`src/rtl/bram_stream_pkg.sv`:
```
// rtl/bram_stream_pkg.sv - shared types and sizing helpers for the BRAM stream reader
package bram_stream_pkg;

  typedef enum logic [1:0] {
    ST_IDLE  = 2'd0,
    ST_RUN   = 2'd1,
    ST_DRAIN = 2'd2
  } state_t;

  localparam int MAX_RD_LATENCY = 4;

  // Room for every read that can be in flight plus the registered output stage.
  function automatic int fifo_depth(input int rd_latency);
    return rd_latency + 2;
  endfunction

endpackage

```
`src/rtl/bram_stream_fifo.sv`:
```
// rtl/bram_stream_fifo.sv - first-word-fall-through FIFO with a registered output stage
module bram_stream_fifo #(
  parameter int WIDTH = 65,
  parameter int DEPTH = 4
) (
  input  logic             clk_in1,
  input  logic             aresetn,
  input  logic             wr_en,
  input  logic [WIDTH-1:0] wr_data,
  output logic             rd_valid,
  output logic [WIDTH-1:0] rd_data,
  input  logic             rd_ready
);

  localparam int PW = (DEPTH > 1) ? $clog2(DEPTH) : 1;
  localparam int CW = $clog2(DEPTH + 1);

  logic [WIDTH-1:0] mem [DEPTH];
  logic [PW-1:0]    wr_ptr;
  logic [PW-1:0]    rd_ptr;
  logic [CW-1:0]    count;
  logic             load_out;
  logic             from_mem;
  logic             bypass;
  logic             mem_push;

  // The output register may be refilled when it is empty or being consumed.
  assign load_out = !rd_valid || rd_ready;
  assign from_mem = load_out && (count != '0);
  assign bypass   = load_out && (count == '0) && wr_en;
  assign mem_push = wr_en && !bypass;

  always_ff @(posedge clk_in1 or negedge aresetn) begin
    if (!aresetn) begin
      rd_valid <= 1'b0;
      rd_data  <= '0;
      wr_ptr   <= '0;
      rd_ptr   <= '0;
      count    <= '0;
    end else begin
      if (from_mem) begin
        rd_valid <= 1'b1;
        rd_data  <= mem[rd_ptr];
        rd_ptr   <= (rd_ptr == PW'(DEPTH - 1)) ? '0 : rd_ptr + 1'b1;
      end else if (bypass) begin
        rd_valid <= 1'b1;
        rd_data  <= wr_data;
      end else if (load_out) begin
        rd_valid <= 1'b0;
      end
      if (mem_push) begin
        wr_ptr <= (wr_ptr == PW'(DEPTH - 1)) ? '0 : wr_ptr + 1'b1;
      end
      count <= count + CW'(mem_push) - CW'(from_mem);
    end
  end

  always_ff @(posedge clk_in1) begin
    if (mem_push) begin
      mem[wr_ptr] <= wr_data;
    end
  end

endmodule

```
`src/rtl/bram_stream_reader.sv`:
```
// rtl/bram_stream_reader.sv - reads a BRAM region and emits it as AXI-Stream packets, optionally looping
module bram_stream_reader
  import bram_stream_pkg::*;
#(
  parameter int DATA_WIDTH = 64,
  parameter int ADDR_WIDTH = 12,
  parameter int LEN_WIDTH  = 16,
  parameter int RD_LATENCY = 2
) (
  input  logic                  clk_in1,
  input  logic                  aresetn,
  input  logic                  cmd_valid,
  output logic                  cmd_ready,
  input  logic [ADDR_WIDTH-1:0] cmd_addr,
  input  logic [LEN_WIDTH-1:0]  cmd_len,
  input  logic                  cmd_loop,
  input  logic                  stop,
  output logic                  bram_en,
  output logic [ADDR_WIDTH-1:0] bram_addr,
  input  logic [DATA_WIDTH-1:0] bram_dout,
  output logic [DATA_WIDTH-1:0] m_axis_tdata,
  output logic                  m_axis_tvalid,
  input  logic                  m_axis_tready,
  output logic                  m_axis_tlast,
  output logic                  busy,
  output logic                  done,
  output logic                  err
);

  localparam int LAT = (RD_LATENCY < 1) ? 1 :
                       (RD_LATENCY > MAX_RD_LATENCY) ? MAX_RD_LATENCY : RD_LATENCY;
  localparam int FIFO_DEPTH = fifo_depth(LAT);
  localparam int CW = $clog2(FIFO_DEPTH + 1);

  state_t                state;
  logic [ADDR_WIDTH-1:0] base_addr;
  logic [LEN_WIDTH-1:0]  len_q;
  logic [LEN_WIDTH-1:0]  rem;
  logic                  loop_q;
  logic [CW-1:0]         credit;
  logic [LAT-1:0]        sr_vld;
  logic [LAT-1:0]        sr_last;
  logic                  accept;
  logic                  final_read;
  logic                  beat_hs;
  logic                  fifo_wr;
  logic [DATA_WIDTH:0]   fifo_wdata;
  logic [DATA_WIDTH:0]   fifo_rdata;

  assign accept     = cmd_valid && cmd_ready;
  assign bram_en    = (state == ST_RUN) && (credit < CW'(FIFO_DEPTH));
  assign final_read = bram_en && (rem == LEN_WIDTH'(1));
  assign beat_hs    = m_axis_tvalid && m_axis_tready;
  assign busy       = (state != ST_IDLE);

  always_ff @(posedge clk_in1 or negedge aresetn) begin
    if (!aresetn) begin
      state     <= ST_IDLE;
      cmd_ready <= 1'b0;
      bram_addr <= '0;
      base_addr <= '0;
      len_q     <= '0;
      rem       <= '0;
      loop_q    <= 1'b0;
      done      <= 1'b0;
      err       <= 1'b0;
    end else begin
      done <= 1'b0;
      err  <= 1'b0;
      case (state)
        ST_IDLE: begin
          cmd_ready <= 1'b1;
          if (accept) begin
            base_addr <= cmd_addr;
            bram_addr <= cmd_addr;
            len_q     <= cmd_len;
            rem       <= cmd_len;
            loop_q    <= cmd_loop;
            if (cmd_len == '0) begin
              done <= 1'b1;
              err  <= 1'b1;
            end else begin
              state     <= ST_RUN;
              cmd_ready <= 1'b0;
            end
          end
        end
        ST_RUN: begin
          if (bram_en) begin
            if (rem == LEN_WIDTH'(1)) begin
              // Region boundary: restart without a gap unless looping has been stopped.
              if (loop_q && !stop) begin
                rem       <= len_q;
                bram_addr <= base_addr;
              end else begin
                state <= ST_DRAIN;
              end
            end else begin
              rem       <= rem - 1'b1;
              bram_addr <= bram_addr + 1'b1;
            end
          end
        end
        ST_DRAIN: begin
          if (beat_hs && (credit == CW'(1))) begin
            state     <= ST_IDLE;
            cmd_ready <= 1'b1;
            done      <= 1'b1;
          end
        end
        default: begin
          state     <= ST_IDLE;
          cmd_ready <= 1'b1;
        end
      endcase
    end
  end

  // Credits cover reads in flight and words buffered, so the FIFO can never overflow.
  always_ff @(posedge clk_in1 or negedge aresetn) begin
    if (!aresetn) begin
      credit  <= '0;
      sr_vld  <= '0;
      sr_last <= '0;
    end else begin
      credit     <= credit + CW'(bram_en) - CW'(beat_hs);
      sr_vld[0]  <= bram_en;
      sr_last[0] <= final_read;
      for (int i = 1; i < LAT; i++) begin
        sr_vld[i]  <= sr_vld[i-1];
        sr_last[i] <= sr_last[i-1];
      end
    end
  end

  assign fifo_wr    = sr_vld[LAT-1];
  assign fifo_wdata = {sr_last[LAT-1], bram_dout};

  bram_stream_fifo #(
    .WIDTH(DATA_WIDTH + 1),
    .DEPTH(FIFO_DEPTH)
  ) u_fifo (
    .clk_in1 (clk_in1),
    .aresetn (aresetn),
    .wr_en   (fifo_wr),
    .wr_data (fifo_wdata),
    .rd_valid(m_axis_tvalid),
    .rd_data (fifo_rdata),
    .rd_ready(m_axis_tready)
  );

  assign m_axis_tlast = fifo_rdata[DATA_WIDTH];
  assign m_axis_tdata = fifo_rdata[DATA_WIDTH-1:0];

endmodule

```
`config.mk`:
```
export PLATFORM = ihp-sg13g2
export DESIGN_NAME = bram_stream_reader
export DESIGN_NICKNAME = d
export VERILOG_FILES = /design/src/rtl/bram_stream_pkg.sv /design/src/rtl/bram_stream_fifo.sv /design/src/rtl/bram_stream_reader.sv
export SDC_FILE = /design/constraint.sdc
export NUM_CORES = 1
export LEC_CHECK = 0
export ABC_AREA = 1
export BUFFER_PORTS_ARGS = -buffer_cell sg13g2_buf_2
export CAP_MARGIN = 20
export CORE_MARGIN = 35
export CORE_UTILIZATION = 49
export CTS_CLUSTER_SIZE = 5
export DETAILED_ROUTE_END_ITERATION = 16
export PLACE_DENSITY_LB_ADDON = 0.3
export SYNTH_ARGS = -nofsm -noshare
export SYNTH_HDL_FRONTEND = slang
export SYNTH_SLANG_ARGS = --single-unit
```
`constraint.sdc`:
```
create_clock -name clk_in1 -period 2.25 [get_ports clk_in1]
set_input_delay 0.1125 -clock clk_in1 [delete_from_list [all_inputs] [get_ports clk_in1]]
set_output_delay 0.1125 -clock clk_in1 [all_outputs]
set_load 0.05 [all_outputs]
```
Yosys cells after proc, flatten, opt, wreduce, memory -nomap -nowiden
Memory sizes are Yosys's and may differ from the RTL's.
Cells that the tools add are included.
Operators by class
  add/sub/neg operators: 8
  $mul: 0
  div/mod/pow operators: 0
  magnitude comparators: 1
  equal/unequal tests: 13
  shift operators: 0
  muxes and demuxes: 34
  bitwise gates (word level): 1
  reductions and logical operators: 26
Operators with widths (number)
  65-bit 2-to-1 mux: 2
  16-bit 2-to-1 mux: 4
  12-bit 2-to-1 mux: 4
  16-bit case mux with 2 select lines: 1
  12-bit case mux with 2 select lines: 1
  16-bit by 1-bit == test with 1-bit output (second input constant): 1
  16-bit zero test: 1
  2-bit 2-to-1 mux: 8
  16-bit by 1-bit subtractor with 16-bit output (second input constant): 1
  12-bit by 1-bit adder with 12-bit output (second input constant): 1
  1-bit 2-to-1 mux: 11
  1-bit logical AND: 10
  2-bit != test (second input constant): 5
  3-bit by 1-bit adder with 3-bit output: 2
  2-bit == test (second input constant): 3
  2-bit case mux with 3 select lines: 1
  6-bit AND reduction: 1
  2-bit nonzero test: 3
  3-bit nonzero test: 2
  3-bit by 1-bit subtractor with 3-bit output: 2
  2-bit by 1-bit adder with 2-bit output (second input constant): 2
  2-bit AND reduction: 2
  4-bit AND reduction: 1
  3-bit by 1-bit == test with 1-bit output (second input constant): 1
  other kinds (11): 13
Storage, ports and cells
  register bits after elaboration: 142
  bits in latches: 0
  bits in writable memories: 260
  bits in read-only memories: 0
  output and inout port bits: 83
  logic and storage cells: 101
  memories kept: 1
Memories
  u_fifo.mem: depth 4, bits a word 65, rd ports 1, clocked after memory_dff 0, write ports 1, RTL line bram_stream_fifo.sv:18  | logic [WIDTH-1:0] mem [DEPTH];

Depth between registers and ports, before layout
Gate-level depths: netlist (run 1).
  word-level depth: 8
  depth in mapped cells: 13
  gate-level depth less buffers: 11

Cells and area by module
Synthesis (run 1) repeated with hierarchy kept, for this count alone.
Unflattened totals
  cells, all modules: 2164
  area total of the unflattened synthesis: 35433.0 um^2
Modules (own cells, without submodules)
  bram_stream_fifo: times used 1, cells each 1744, area each 28901.6 um^2
  bram_stream_reader: times used 1, cells each 420, area each 6531.5 um^2

Worst setup path before layout (run 1)
OpenSTA, ideal clock, no wires.
  kind: register to register
  start point: register u_fifo.rd_valid
  end point: memory u_fifo.mem[1][45]
  library setup time: 0.127 ns
  arrival: 1.244 ns
  setup slack: 0.879 ns
  cell stages (with the launch flop): 13
  path buffers: 5
  clock period less this slack: 1.371 ns
  path through: dfrbpq_1 -> nor2b_1 -> buf_2 -> nor2_1 -> nand2_1 -> inv_2 -> nor2_1 -> buf_4 -> nand3_1 -> buf_4 -> buf_8 -> buf_4 -> o21ai_1
Between the ends
  word-level cells in the longest chain between the ends: 8
Ends and longest elaborated chain
  start: declaration: RTL line bram_stream_fifo.sv:10  | output logic rd_valid,
  start signal: assignment: RTL line bram_stream_fifo.sv:35  | rd_valid <= 1'b0;
  start signal: assignment: RTL line bram_stream_fifo.sv:42  | rd_valid <= 1'b1;
  start signal: assignment: RTL line bram_stream_fifo.sv:46  | rd_valid <= 1'b1;
  1-bit zero test: RTL line bram_stream_fifo.sv:28  | assign load_out = !rd_valid || rd_ready;
  1-bit logical OR: RTL line bram_stream_fifo.sv:28
  1-bit logical AND (2 in series): RTL line bram_stream_fifo.sv:30  | assign bypass = load_out && (count == '0) && wr_en;
  1-bit zero test: RTL line bram_stream_fifo.sv:31  | assign mem_push = wr_en && !bypass;
  1-bit logical AND: RTL line bram_stream_fifo.sv:31
  1-bit 2-to-1 mux: RTL line bram_stream_fifo.sv:59  | if (mem_push) begin
  1-bit 2-to-1 mux (not written as such): RTL line bram_stream_fifo.sv:60  | mem[wr_ptr] <= wr_data;
  end: declaration: RTL line bram_stream_fifo.sv:18
Every way passes these cells.

Final worst setup path (run 1)
  start point: register u_fifo.rd_valid
  end point: memory u_fifo.mem[0][43]
The elaborated chain is that of the path after synthesis.

==> results of run 1 <==
==> logic make-up after synthesis <==
family	share of synthesized area [%]
AOI/OAI and AO/OA	15.9
xor gates and xnor gates	0.629
buffers and inverters	9.10
DFF	56.9
muxes	0.997
other	0.0210
and+or+nand+nor	16.4
==> cell type report <==
type | count | area [um^2]
Tie cell | 260 | 1890
Inverter | 247 | 1360
Fill cell | 3364 | 24400
Multi-Input combinational cell | 1349 | 11700
Sequential cell | 402 | 19700
Clock buffer | 114 | 5130
Timing Repair Buffer | 523 | 5060
==> flip-flops by register name, summed over array words and instances (netlist names) <==
| register | count |
|---|---|
| u_fifo.mem | 260 |
| u_fifo.rd_data | 65 |
| len_q | 16 |
| rem | 16 |
| base_addr | 12 |
| bram_addr | 12 |
| credit | 3 |
| u_fifo.count | 3 |
| sr_last | 2 |
| sr_vld | 2 |
| state | 2 |
| u_fifo.rd_ptr | 2 |
| u_fifo.wr_ptr | 2 |
| cmd_ready | 1 |
| done | 1 |
| err | 1 |
| loop_q | 1 |
| u_fifo.rd_valid | 1 |
==> critical path: stages, from the launching register on <==
cell and delay, ns:
dfrbpq_1 0.18, nor2b_1 0.19, nor2_1 0.10, nand2_1 0.05, inv_2 0.03, nor2_1 0.22
nand3_1 0.40, buf_4 0.21, buf_1 0.09, buf_1 0.13, o21ai_1 0.11
==> per-stage QoR <==
| step | power, mW | utilization (%) | area, um^2 | std cells | setup WS (ns) |
|---|---|---|---|---|---|
| global placement | 22.9 | 55.2 | 38200 | 2685 | 0.488 |
| floorplan | 20.8 | - | 36500 | 2412 | 0.879 |
| global route | 34.8 | 64.8 | 44900 | 2895 | 0.222 |
| CTS | 33.4 | 64.8 | 44900 | 2895 | 0.401 |
| detailed placement | 23.2 | 55.2 | 38200 | 2686 | 0.409 |
| finish | 33.3 | 64.8 | 44900 | 2895 | 0.410 |
==> synthesized netlist by cell type, drive strengths merged <==
library cell,count
nand2b,18
nor3,8
o21ai,430
inv,247
xnor2,10
and2,5
nand3,161
dfrbpq,402
nand2,454
a22oi,14
and3,1
a21o,1
buf,154
nor4,6
nand3b,4
nand4,6
mux2,19
nor2,44
a221oi,4
xor2,5
a21oi,153
nor2b,6
tiehi,1
==> path summary, 6_finish.rpt <==
kind                       cells after the start                        endpoint  slack (ns)                        start
min in group clk_in1                           6                   err$_DFF_PN0_        0.08                    cmd_valid
max in group asynchronous                      4  u_fifo.rd_data[64]$_DFFE_PN0P_        1.47                      aresetn
min                                            1  u_fifo.rd_data[16]$_DFFE_PN0P_        0.07                      aresetn
max                                           10     u_fifo.mem[0][43]$_DFFE_PP_        0.41  u_fifo.rd_valid$_DFFE_PN0P_
min reg2reg                                    0             sr_vld[1]$_DFF_PN0_        0.19          sr_vld[0]$_DFF_PN0_
max reg2reg                                   10     u_fifo.mem[0][43]$_DFFE_PP_        0.41  u_fifo.rd_valid$_DFFE_PN0P_
==> power breakdown <==
group	internal, mW	switching, mW	total, mW
sequential	14.1	1.10	15.2
clock	7.26	2.70	9.96
combinational	2.77	5.35	8.12
==> metal layers <==
metal   up-vias  wire length, um  part of all wire (%)
Metal5        -                0                     0
Metal4        2             2120                   2.9
Metal3      376            31200                    43
Metal2     7377            39100                    54
Metal1     8586                -                     -
==> impl_metrics.csv, run 1 <==
group,metric,value,unit
status,status,"finished, violations left",
status,violations,"max-fanout violations",
drt,vias,16300,
logic_synthesis,syn_area,34600,um^2
sta,fin_hold_ws,0.0715,ns
drt,drt_iter0_drc,782,
job,max_cap_violations,0,
clock_tree,htree_levels,4,
floorplan,taps,0,
finish,diodes,0,
logic_synthesis,synth.distinct_cells,34,
grt,grt_pass1_vias,16400,
placed_design,io_buffers,180,
setup_path,cp.arrival,2.11,ns
setup_path,crit_type,"register to register",
drt,routed_wl,72400,um
drt,firstDrtPassIters,5,
grt,antenna_found_initial,0,
logic_synthesis,ys_warn_count,1,
clock_tree,cts-hold-fix-buffers,95,
grt,grt_max_degree,17,
finish,drive_gt1_share,11.3,%
logic_synthesis,syn_inst,2153,
setup_path,crit_path_max_fanout,8,
floorplan,dieWidth,336,um
sta,setup_viol,0,
pwr,peakVddDrop,26100,uV
grt,use_metal3,12.8,%
sta,finalCriticalPeriod,1.84,ns
placed_design,finalWeightedCongestion,0.532,
clock_tree,clockRootBuffer,"buf_8",
floorplan,die_h,336,um
grt,grt.metal4_usage,0.0820,%
floorplan,die_area,113000,um^2
sta,drv_slew,0,
clock_tree,clk_pin_slew,0.02,ns
grt,use_metal2,20.5,%
logic_synthesis,yosys.area.top_type_share,56.9,%
finish,layout_common_cells,"nand2_1, o21ai_1, dfrbpq_1",
sta,fin_setup_tns,0,ns
placed_design,hpwl,53900,um
pwr,p_leak,1870,nW
sta,timing_hold_violations_final,0,
drt,wl_per_cell,25.0,um
grt,grt_use_total,8.17,%
floorplan,rows,69,
grt,grt_pass1_wl,111000,um
floorplan,boundaryPins,181,
sta,finalCritPeriodShare,81.8,%
clock_tree,cts_tree,"built",
drt,drcViolationCount,0,
setup_path,cp-start-kind,"register",
floorplan,core_area,69200,um^2
sta,rsz0062_at_grt,"no",
sta,drv_fanout,1,
setup_path,endpoint_kind,"register",
grt,overflow,0,
pwr,power_density,742,nW/um^2
logic_synthesis,synthTopCellsByArea,"dfrbpq_1, o21ai_1, nand2_1",
sta,relSlewSlack,85.2,%
drt,avgViaCountPerCell,5.64,
clock_tree,ctsResizeCount,0,
logic_synthesis,synth_top_area_cell,"dfrbpq_1",
floorplan,initial_utilization,50.0,%
clock_tree,worstSkewPairLatency,0.41,ns
clock_tree,cts_buffers,98,
finish,area_growth_syn_to_layout,29.7,%
sta,clock.fmax,544,MHz
logic_synthesis,ys_ff_latch,402,
min_path,hold_path_class,"input port to async pin",
clock_tree,cts_sinks,402,
finish,nNetsFinal,2979,
grt,top_usage_layer,"Metal2",
logic_synthesis,ys_seq_area_share,56.9,%
sta,worstMarginPinSlew,0.371,ns
clock_tree,postCtsSetupBuffers,0,
clock_tree,clockBufferDepth,3,
logic_synthesis,syn_area_per_cell,16.1,um^2
sta,skew,0.00835,ns
setup_path,required,2.52,ns
finish,layout_commonest_cell,"nand2_1",
drt,drt.antenna.violating_nets,0,
No activity file was read; power rests on OpenSTA's default activity.
==> inputs of run 2 (changes only) <==
--- a/config.mk
+++ b/config.mk
@@ -5,7 +5,7 @@
 export SDC_FILE = /design/constraint.sdc
 export NUM_CORES = 1
 export LEC_CHECK = 0
-export ABC_AREA = 1
+export ABC_AREA = 0
 export BUFFER_PORTS_ARGS = -buffer_cell sg13g2_buf_2
 export CAP_MARGIN = 20
 export CORE_MARGIN = 35
==> constraint.sdc (replaced) <==
create_clock -name clk_in1 -period 1.85 [get_ports clk_in1]
set_input_delay 0.0925 -clock clk_in1 [delete_from_list [all_inputs] [get_ports clk_in1]]
set_output_delay 0.0925 -clock clk_in1 [all_outputs]
set_load 0.05 [all_outputs]
==> run 2 against run 1 <==
Compared with the run above:
- the run still ends with max-fanout violations unresolved
- critical path type unchanged
- first-iteration DRC count down 27%
- count of clock-buffer cells in the layout unchanged
- die area down 3.6%
- sequential power up 12%
- largest power group unchanged
==> impl_metrics.csv, run 2 <==
group,metric,value,unit
pwr,power_density,853,nW/um^2
placed_design,hpwl,49400,um
status,violations,"max-fanout violations",
drt,highest_layer,"Metal5",
sta,drv_slew,0,
drt,wl_metal4,1860,um
clock_tree,worstSkewPairLatency,0.41,ns
drt,vias,12700,
logic_synthesis,syn_inst,1361,
sta,worstMarginPinSlew,0.375,ns
clock_tree,clk_pin_slew,0.02,ns
floorplan,taps,0,
logic_synthesis,ys_ff_latch,402,
clock_tree,postCtsSetupBuffers,0,
logic_synthesis,syn_area_per_cell,24.3,um^2
floorplan,die_area,109000,um^2
finish,drive_gt1_share,16.1,%
floorplan,rows,67,
grt,antenna_found_initial,0,
logic_synthesis,ys.flop_type,"dfrbpq_1",
logic_synthesis,synth.distinct_cells,35,
sta,fin_ws,0.131,ns
logic_synthesis,ys_warn_count,1,
clock_tree,clockRootBuffer,"buf_8",
sta,fin_setup_tns,0,ns
finish,layout_common_cells,"dfrbpq_1, mux2_1, tiehi",
logic_synthesis,synth_top_area_cell,"dfrbpq_1",
status,status,"finished, violations left",
clock_tree,cts_sinks,402,
placed_design,io_buffers,180,
drt,metal3_length,30300,um
min_path,hold_path_class,"input port to register",
drt,drcViolationCount,0,
drt,drt_iter0_drc,570,
sta,setup_viol,0,
sta,skew,0.00604,ns
setup_path,cp-start-kind,"register",
drt,wl_per_cell,32.7,um
pwr,peakVddDrop,19700,uV
finish,diodes,0,
logic_synthesis,synthTopCellsByArea,"dfrbpq_1, mux2_1, mux4_1",
grt,grt_pass1_wl,102000,um
drt,routed_wl,67800,um
floorplan,boundaryPins,181,
drt,firstDrtPassIters,4,
logic_synthesis,ys_top_cells_by_count,"dfrbpq_1, mux2_1, nand2_1, a22oi_1",
logic_synthesis,yosys.area.top_type_share,59.7,%
sta,clock.fmax,582,MHz
floorplan,initial_utilization,50.3,%
finish,layout_commonest_cell,"dfrbpq_1",
setup_path,cp.arrival,2.01,ns
setup_path,endpoint_kind,"register",
pwr,p_leak,1780,nW
clock_tree,cts-hold-fix-buffers,96,
sta,rsz0062_at_grt,"no",
grt,grt_use_total,8.05,%
drt,drt.antenna.violating_nets,0,
clock_tree,clockBufferDepth,3,
setup_path,required,2.14,ns
clock_tree,ctsResizeCount,0,
finish,area_growth_syn_to_layout,31.8,%
finish,largest_register,"u_fifo.mem",
logic_synthesis,ys_seq_area_share,59.7,%
floorplan,dieWidth,330,um
placed_design,finalWeightedCongestion,0.521,
placed_design,place_ws,0.202,ns
grt,grt_pass1_vias,13600,
setup_path,crit_type,"register to register",
floorplan,die_h,330,um
floorplan,core_area,65600,um^2
sta,timing_hold_violations_final,0,
clock_tree,htree_levels,4,
clock_tree,cts_buffers,98,
drt,avgViaCountPerCell,6.10,
logic_synthesis,syn_area,33000,um^2
sta,drv_fanout,1,
finish,largest_register_ffs,260,
grt,overflow,0,
logic_synthesis,synth_most_common_cell,"dfrbpq_1",
finish,final_core_util,66.3,%
job,max_cap_violations,0,
sta,finalCritPeriodShare,92.9,%
sta,finalCriticalPeriod,1.72,ns
grt,grt_max_degree,17,
finish,nNetsFinal,2160,
finish,reg.largest.list,"u_fifo.mem (260), u_fifo.rd_data (65)",
drt,metal2Wirelength,35700,um
setup_path,crit_path_max_fanout,8,
sta,relSlewSlack,85.0,%
clock_tree,cts_tree,"built",
-- run 2: cell count changes after synthesis, sizes merged, moves of 65 or more --
cell / change
nand2: -300
inv: -228
mux4: +65
nand3: -145
mux2: +268
a21oi: -117
o21ai: -365
-- run 2: final timing paths --
| check | from | end | slack [ns] | depth (start not counted) |
|---|---|---|---|---|
| setup / recovery | rem[0]$_DFFE_PN0P_ | rem[5]$_DFFE_PN0P_ | 0.13 | 7 |
| hold / removal | cmd_valid | state[0]$_DFFE_PN0P_ | 0.06 | 5 |
| setup reg to reg | rem[0]$_DFFE_PN0P_ | rem[5]$_DFFE_PN0P_ | 0.13 | 7 |
| hold reg to reg | sr_vld[0]$_DFF_PN0_ | sr_vld[1]$_DFF_PN0_ | 0.19 | 0 |
| max in group asynchronous | aresetn | u_fifo.rd_data[60]$_DFFE_PN0P_ | 0.86 | 5 |
| min in group asynchronous | aresetn | len_q[4]$_DFFE_PN0P_ | 0.33 | 2 |
-- run 2: final cells by class --
| cell class | instances | area, um^2 |
|---|---|---|
| Fill cell | 2800 | 22100 |
| Timing Repair Buffer | 444 | 4550 |
| Inverter | 19 | 103 |
| Tie cell | 260 | 1890 |
| Clock buffer | 114 | 5130 |
| Multi-Input combinational cell | 837 | 12100 |
| Sequential cell | 402 | 19700 |
-- run 2: power by group --
group          internal, mW  switching, mW
sequential             15.8           1.20
clock                  8.83           3.33
combinational          4.11           3.81
total                  28.8           8.33
-- run 2: layer usage --
layer | global-route usage (%) | vias up
Metal1 | - | 6503
Metal2 | 19.3 | 5860
Metal3 | 13.1 | 297
Metal4 | 0.315 | 2
Metal5 | 0 | -
-- run 2: stage by stage --
stage          std cells  total power [mW]  hold WS, ns  cell area (um^2)
5_1_grt             2076              38.3       0.0380             43500
4_1_cts             2076              37.2       0.0102             43500
6_report            2076              37.1       0.0563             43500
2_1_floorplan       1620              22.7        0.184             34900
3_5_place_dp        1866              24.8        0.186             36800
3_3_place_gp        1866              24.6        0.184             36800
-- run 2: critical path: stages (launching register included) --
cell	delay [ns]
dfrbpq_1	0.26
inv_1	0.10
nor4_1	0.22
and4_1	0.34
a21o_1	0.25
buf_1	0.21
nor3_1	0.09
a21o_1	0.12
-- run 2: cells by family (layout without fill, tap and decap cells) --
kind of cell	count (synthesis)	after routing	share of synthesized area (%)
flip-flops	402	402	59.7
multiplexers	352	352	23.3
XOR/XNOR	9	9	0.396
AND/OR/NAND/NOR	288	288	7.33
buffers and inverters	121	577	3.52
AO/OA/AOI/OAI	188	188	5.79
other	1	260	0.0220
==> inputs of run 3 (changes only) <==
--- a/config.mk
+++ b/config.mk
@@ -12,6 +12,7 @@
 export CORE_UTILIZATION = 49
 export CTS_CLUSTER_SIZE = 5
 export DETAILED_ROUTE_END_ITERATION = 16
+export HOLD_SLACK_MARGIN = 0.06
 export PLACE_DENSITY_LB_ADDON = 0.3
 export SYNTH_ARGS = -nofsm -noshare
 export SYNTH_HDL_FRONTEND = slang
==> run 3 against run 2 <==
Compared with the run above:
- non-clock buffer count grew 2
- power is essentially flat
- combinational power about the same
- utilization hardly changed
- first-iteration DRC count grew 6.7%
- cell count hardly changed
- global-route usage about the same
- hold slack gained 0.13 ns
- die area did not move
- clock power about the same
- critical path depth is the same
- the run still ends with max-fanout violations unresolved
- wire length is essentially flat
==> impl_metrics.csv, run 3 (synthesized netlist as in run 2, its figures left out) <==
group,metric,value,unit
status,status,"finished, violations left",
status,violations,"max-fanout violations",
pwr,p_int,28.8,mW
grt,grt_pass1_wl,102000,um
floorplan,dieWidth,330,um
placed_design,finalWeightedCongestion,0.521,
sta,timing_hold_violations_final,0,
setup_path,crit_path_max_fanout,8,
drt,drt.antenna.violating_nets,0,
sta,relSlewSlack,85.1,%
floorplan,taps,0,
placed_design,io_buffers,180,
pwr,p_leak,1780,nW
finish,multi_input_area,12100,um^2
finish,largest_register_ffs,260,
clock_tree,cts_sinks,402,
drt,routed_wl,67800,um
setup_path,endpoint_kind,"register",
drt,firstDrtPassIters,5,
grt,antenna_found_initial,0,
pwr,combPwrFrac,21.4,%
drt,avgViaCountPerCell,6.12,
finish,diodes,0,
pwr,p_clk_share,32.8,%
sta,fin_setup_tns,0,ns
clock_tree,clockRootBuffer,"buf_8",
min_path,hold_path_class,"register to register",
placed_design,hpwl,49400,um
drt,wl_per_cell,32.6,um
pwr,power_density,852,nW/um^2
pwr,p_sw_share,22.5,%
placed_design,dp.cells,1866,
grt,grt_use_total,8.05,%
drt,vias,12700,
placed_design,postPlaceCellArea,36800,um^2
setup_path,crit_type,"register to register",
sta,finalCritPeriodShare,97.5,%
finish,num-fill-cells,2800,
finish,nNetsFinal,2162,
sta,worstMarginPinSlew,0.373,ns
grt,use_metal2,19.3,%
grt,grt_max_degree,17,
grt,top_usage_layer,"Metal2",
pwr,peakVddDrop,19700,uV
clock_tree,clockBufferDepth,3,
sta,clock.fmax,554,MHz
sta,skew,0.00687,ns
floorplan,die_area,109000,um^2
clock_tree,cts_tree,"built",
floorplan,initial_utilization,50.3,%
floorplan,die_h,330,um
grt,use_metal3,13.1,%
drt,drt_iter0_drc,608,
finish,layout_commonest_cell,"dfrbpq_1",
sta,setup_viol,0,
pwr,p_seq_share,45.8,%
drt,drcViolationCount,0,
sta,drv_fanout,1,
sta,rsz0062_at_grt,"no",
grt,grt_pass1_vias,13700,
grt,grt.metal4_usage,0.315,%
clock_tree,htree_levels,4,
grt,overflow,0,
floorplan,core_area,65600,um^2
finish,drive_gt1_share,16.1,%
finish,area_growth_syn_to_layout,31.9,%
clock_tree,clk_pin_slew,0.02,ns
setup_path,required,2.14,ns
floorplan,rows,67,
finish,fin_area,43500,um^2
finish,layout_common_cells,"dfrbpq_1, mux2_1, tiehi",
finish,reg.largest.list,"u_fifo.mem (260), u_fifo.rd_data (65)",
sta,finalCriticalPeriod,1.80,ns
job,max_cap_violations,0,
sta,fin_hold_ws,0.187,ns
clock_tree,cts_buffers,98,
placed_design,place_ws,0.202,ns
sta,drv_slew,0,
clock_tree,worstSkewPairLatency,0.42,ns
clock_tree,ctsResizeCount,0,
finish,largest_register,"u_fifo.mem",
sta,fin_ws,0.0457,ns
floorplan,boundaryPins,181,
setup_path,cp.arrival,2.10,ns
finish,final_cell_count_no_fill,2078,
setup_path,cp-start-kind,"register",
pwr,switchingPower,8.34,mW
finish,ff_latch_area,19700,um^2
[run 3: final timing paths]
path / startpoint / endpoint / slack [ns] / depth (start not counted)
setup / recovery: rem[0]$_DFFE_PN0P_ / base_addr[1]$_DFFE_PN0P_ / 0.05 / 7
hold / removal: sr_vld[0]$_DFF_PN0_ / sr_vld[1]$_DFF_PN0_ / 0.19 / 0
setup reg to reg: rem[0]$_DFFE_PN0P_ / base_addr[1]$_DFFE_PN0P_ / 0.05 / 7
hold reg to reg: sr_vld[0]$_DFF_PN0_ / sr_vld[1]$_DFF_PN0_ / 0.19 / 0
max in group asynchronous: aresetn / u_fifo.rd_data[60]$_DFFE_PN0P_ / 0.86 / 5
min in group asynchronous: aresetn / len_q[4]$_DFFE_PN0P_ / 0.33 / 2
[run 3: area by class of cell]
| type | count | share of cell area [%] |
|---|---|---|
| tie | 260 | 4.33 |
| clock buffer | 114 | 11.8 |
| sequential | 402 | 45.2 |
| timing repair buffer | 446 | 10.5 |
| multi-input combinational | 837 | 27.9 |
| inverter | 19 | 0.238 |
[run 3: power by group through the flow]
stage	logic [mW]	clock network (mW)	registers (mW)
final	7.93	12.2	17.0
after CTS	7.96	12.2	17.0
after detailed placement	7.74	0	17.1
after global routing	8.51	12.6	17.2
after global placement	7.62	0	17.0
after floorplan	5.20	0	17.5
[run 3: per-stage QoR]
| stage | util, % | total power [mW] |
|---|---|---|
| floorplan | - | 22.7 |
| global placement | 56.1 | 24.6 |
| CTS | 66.3 | 37.2 |
| detailed placement | 56.1 | 24.8 |
| global route | 66.3 | 38.3 |
| finish | 66.3 | 37.1 |
[run 3: repair_timing]
item,in CTS,in global routing
hold endpoints to repair,392,0
hold buffers,98,0
setup buffers,0,0
[run 3: worst max-delay path, stage by stage (launching register included)]
cell,delay [ns]
dfrbpq_1,0.26
inv_1,0.10
nor4_1,0.22
and4_1,0.34
a21oi_2,0.21
nand3_1,0.10
o21ai_1,0.05
dlygate4sd3_1,0.40
[run 3: per-layer routing]
| metal | routed length (um) | part of all wire [%] |
|---|---|---|
| Metal3 | 30200 | 44 |
| Metal4 | 1910 | 2.8 |
| Metal2 | 35700 | 53 |
| Metal5 | 83 | 0.12 |
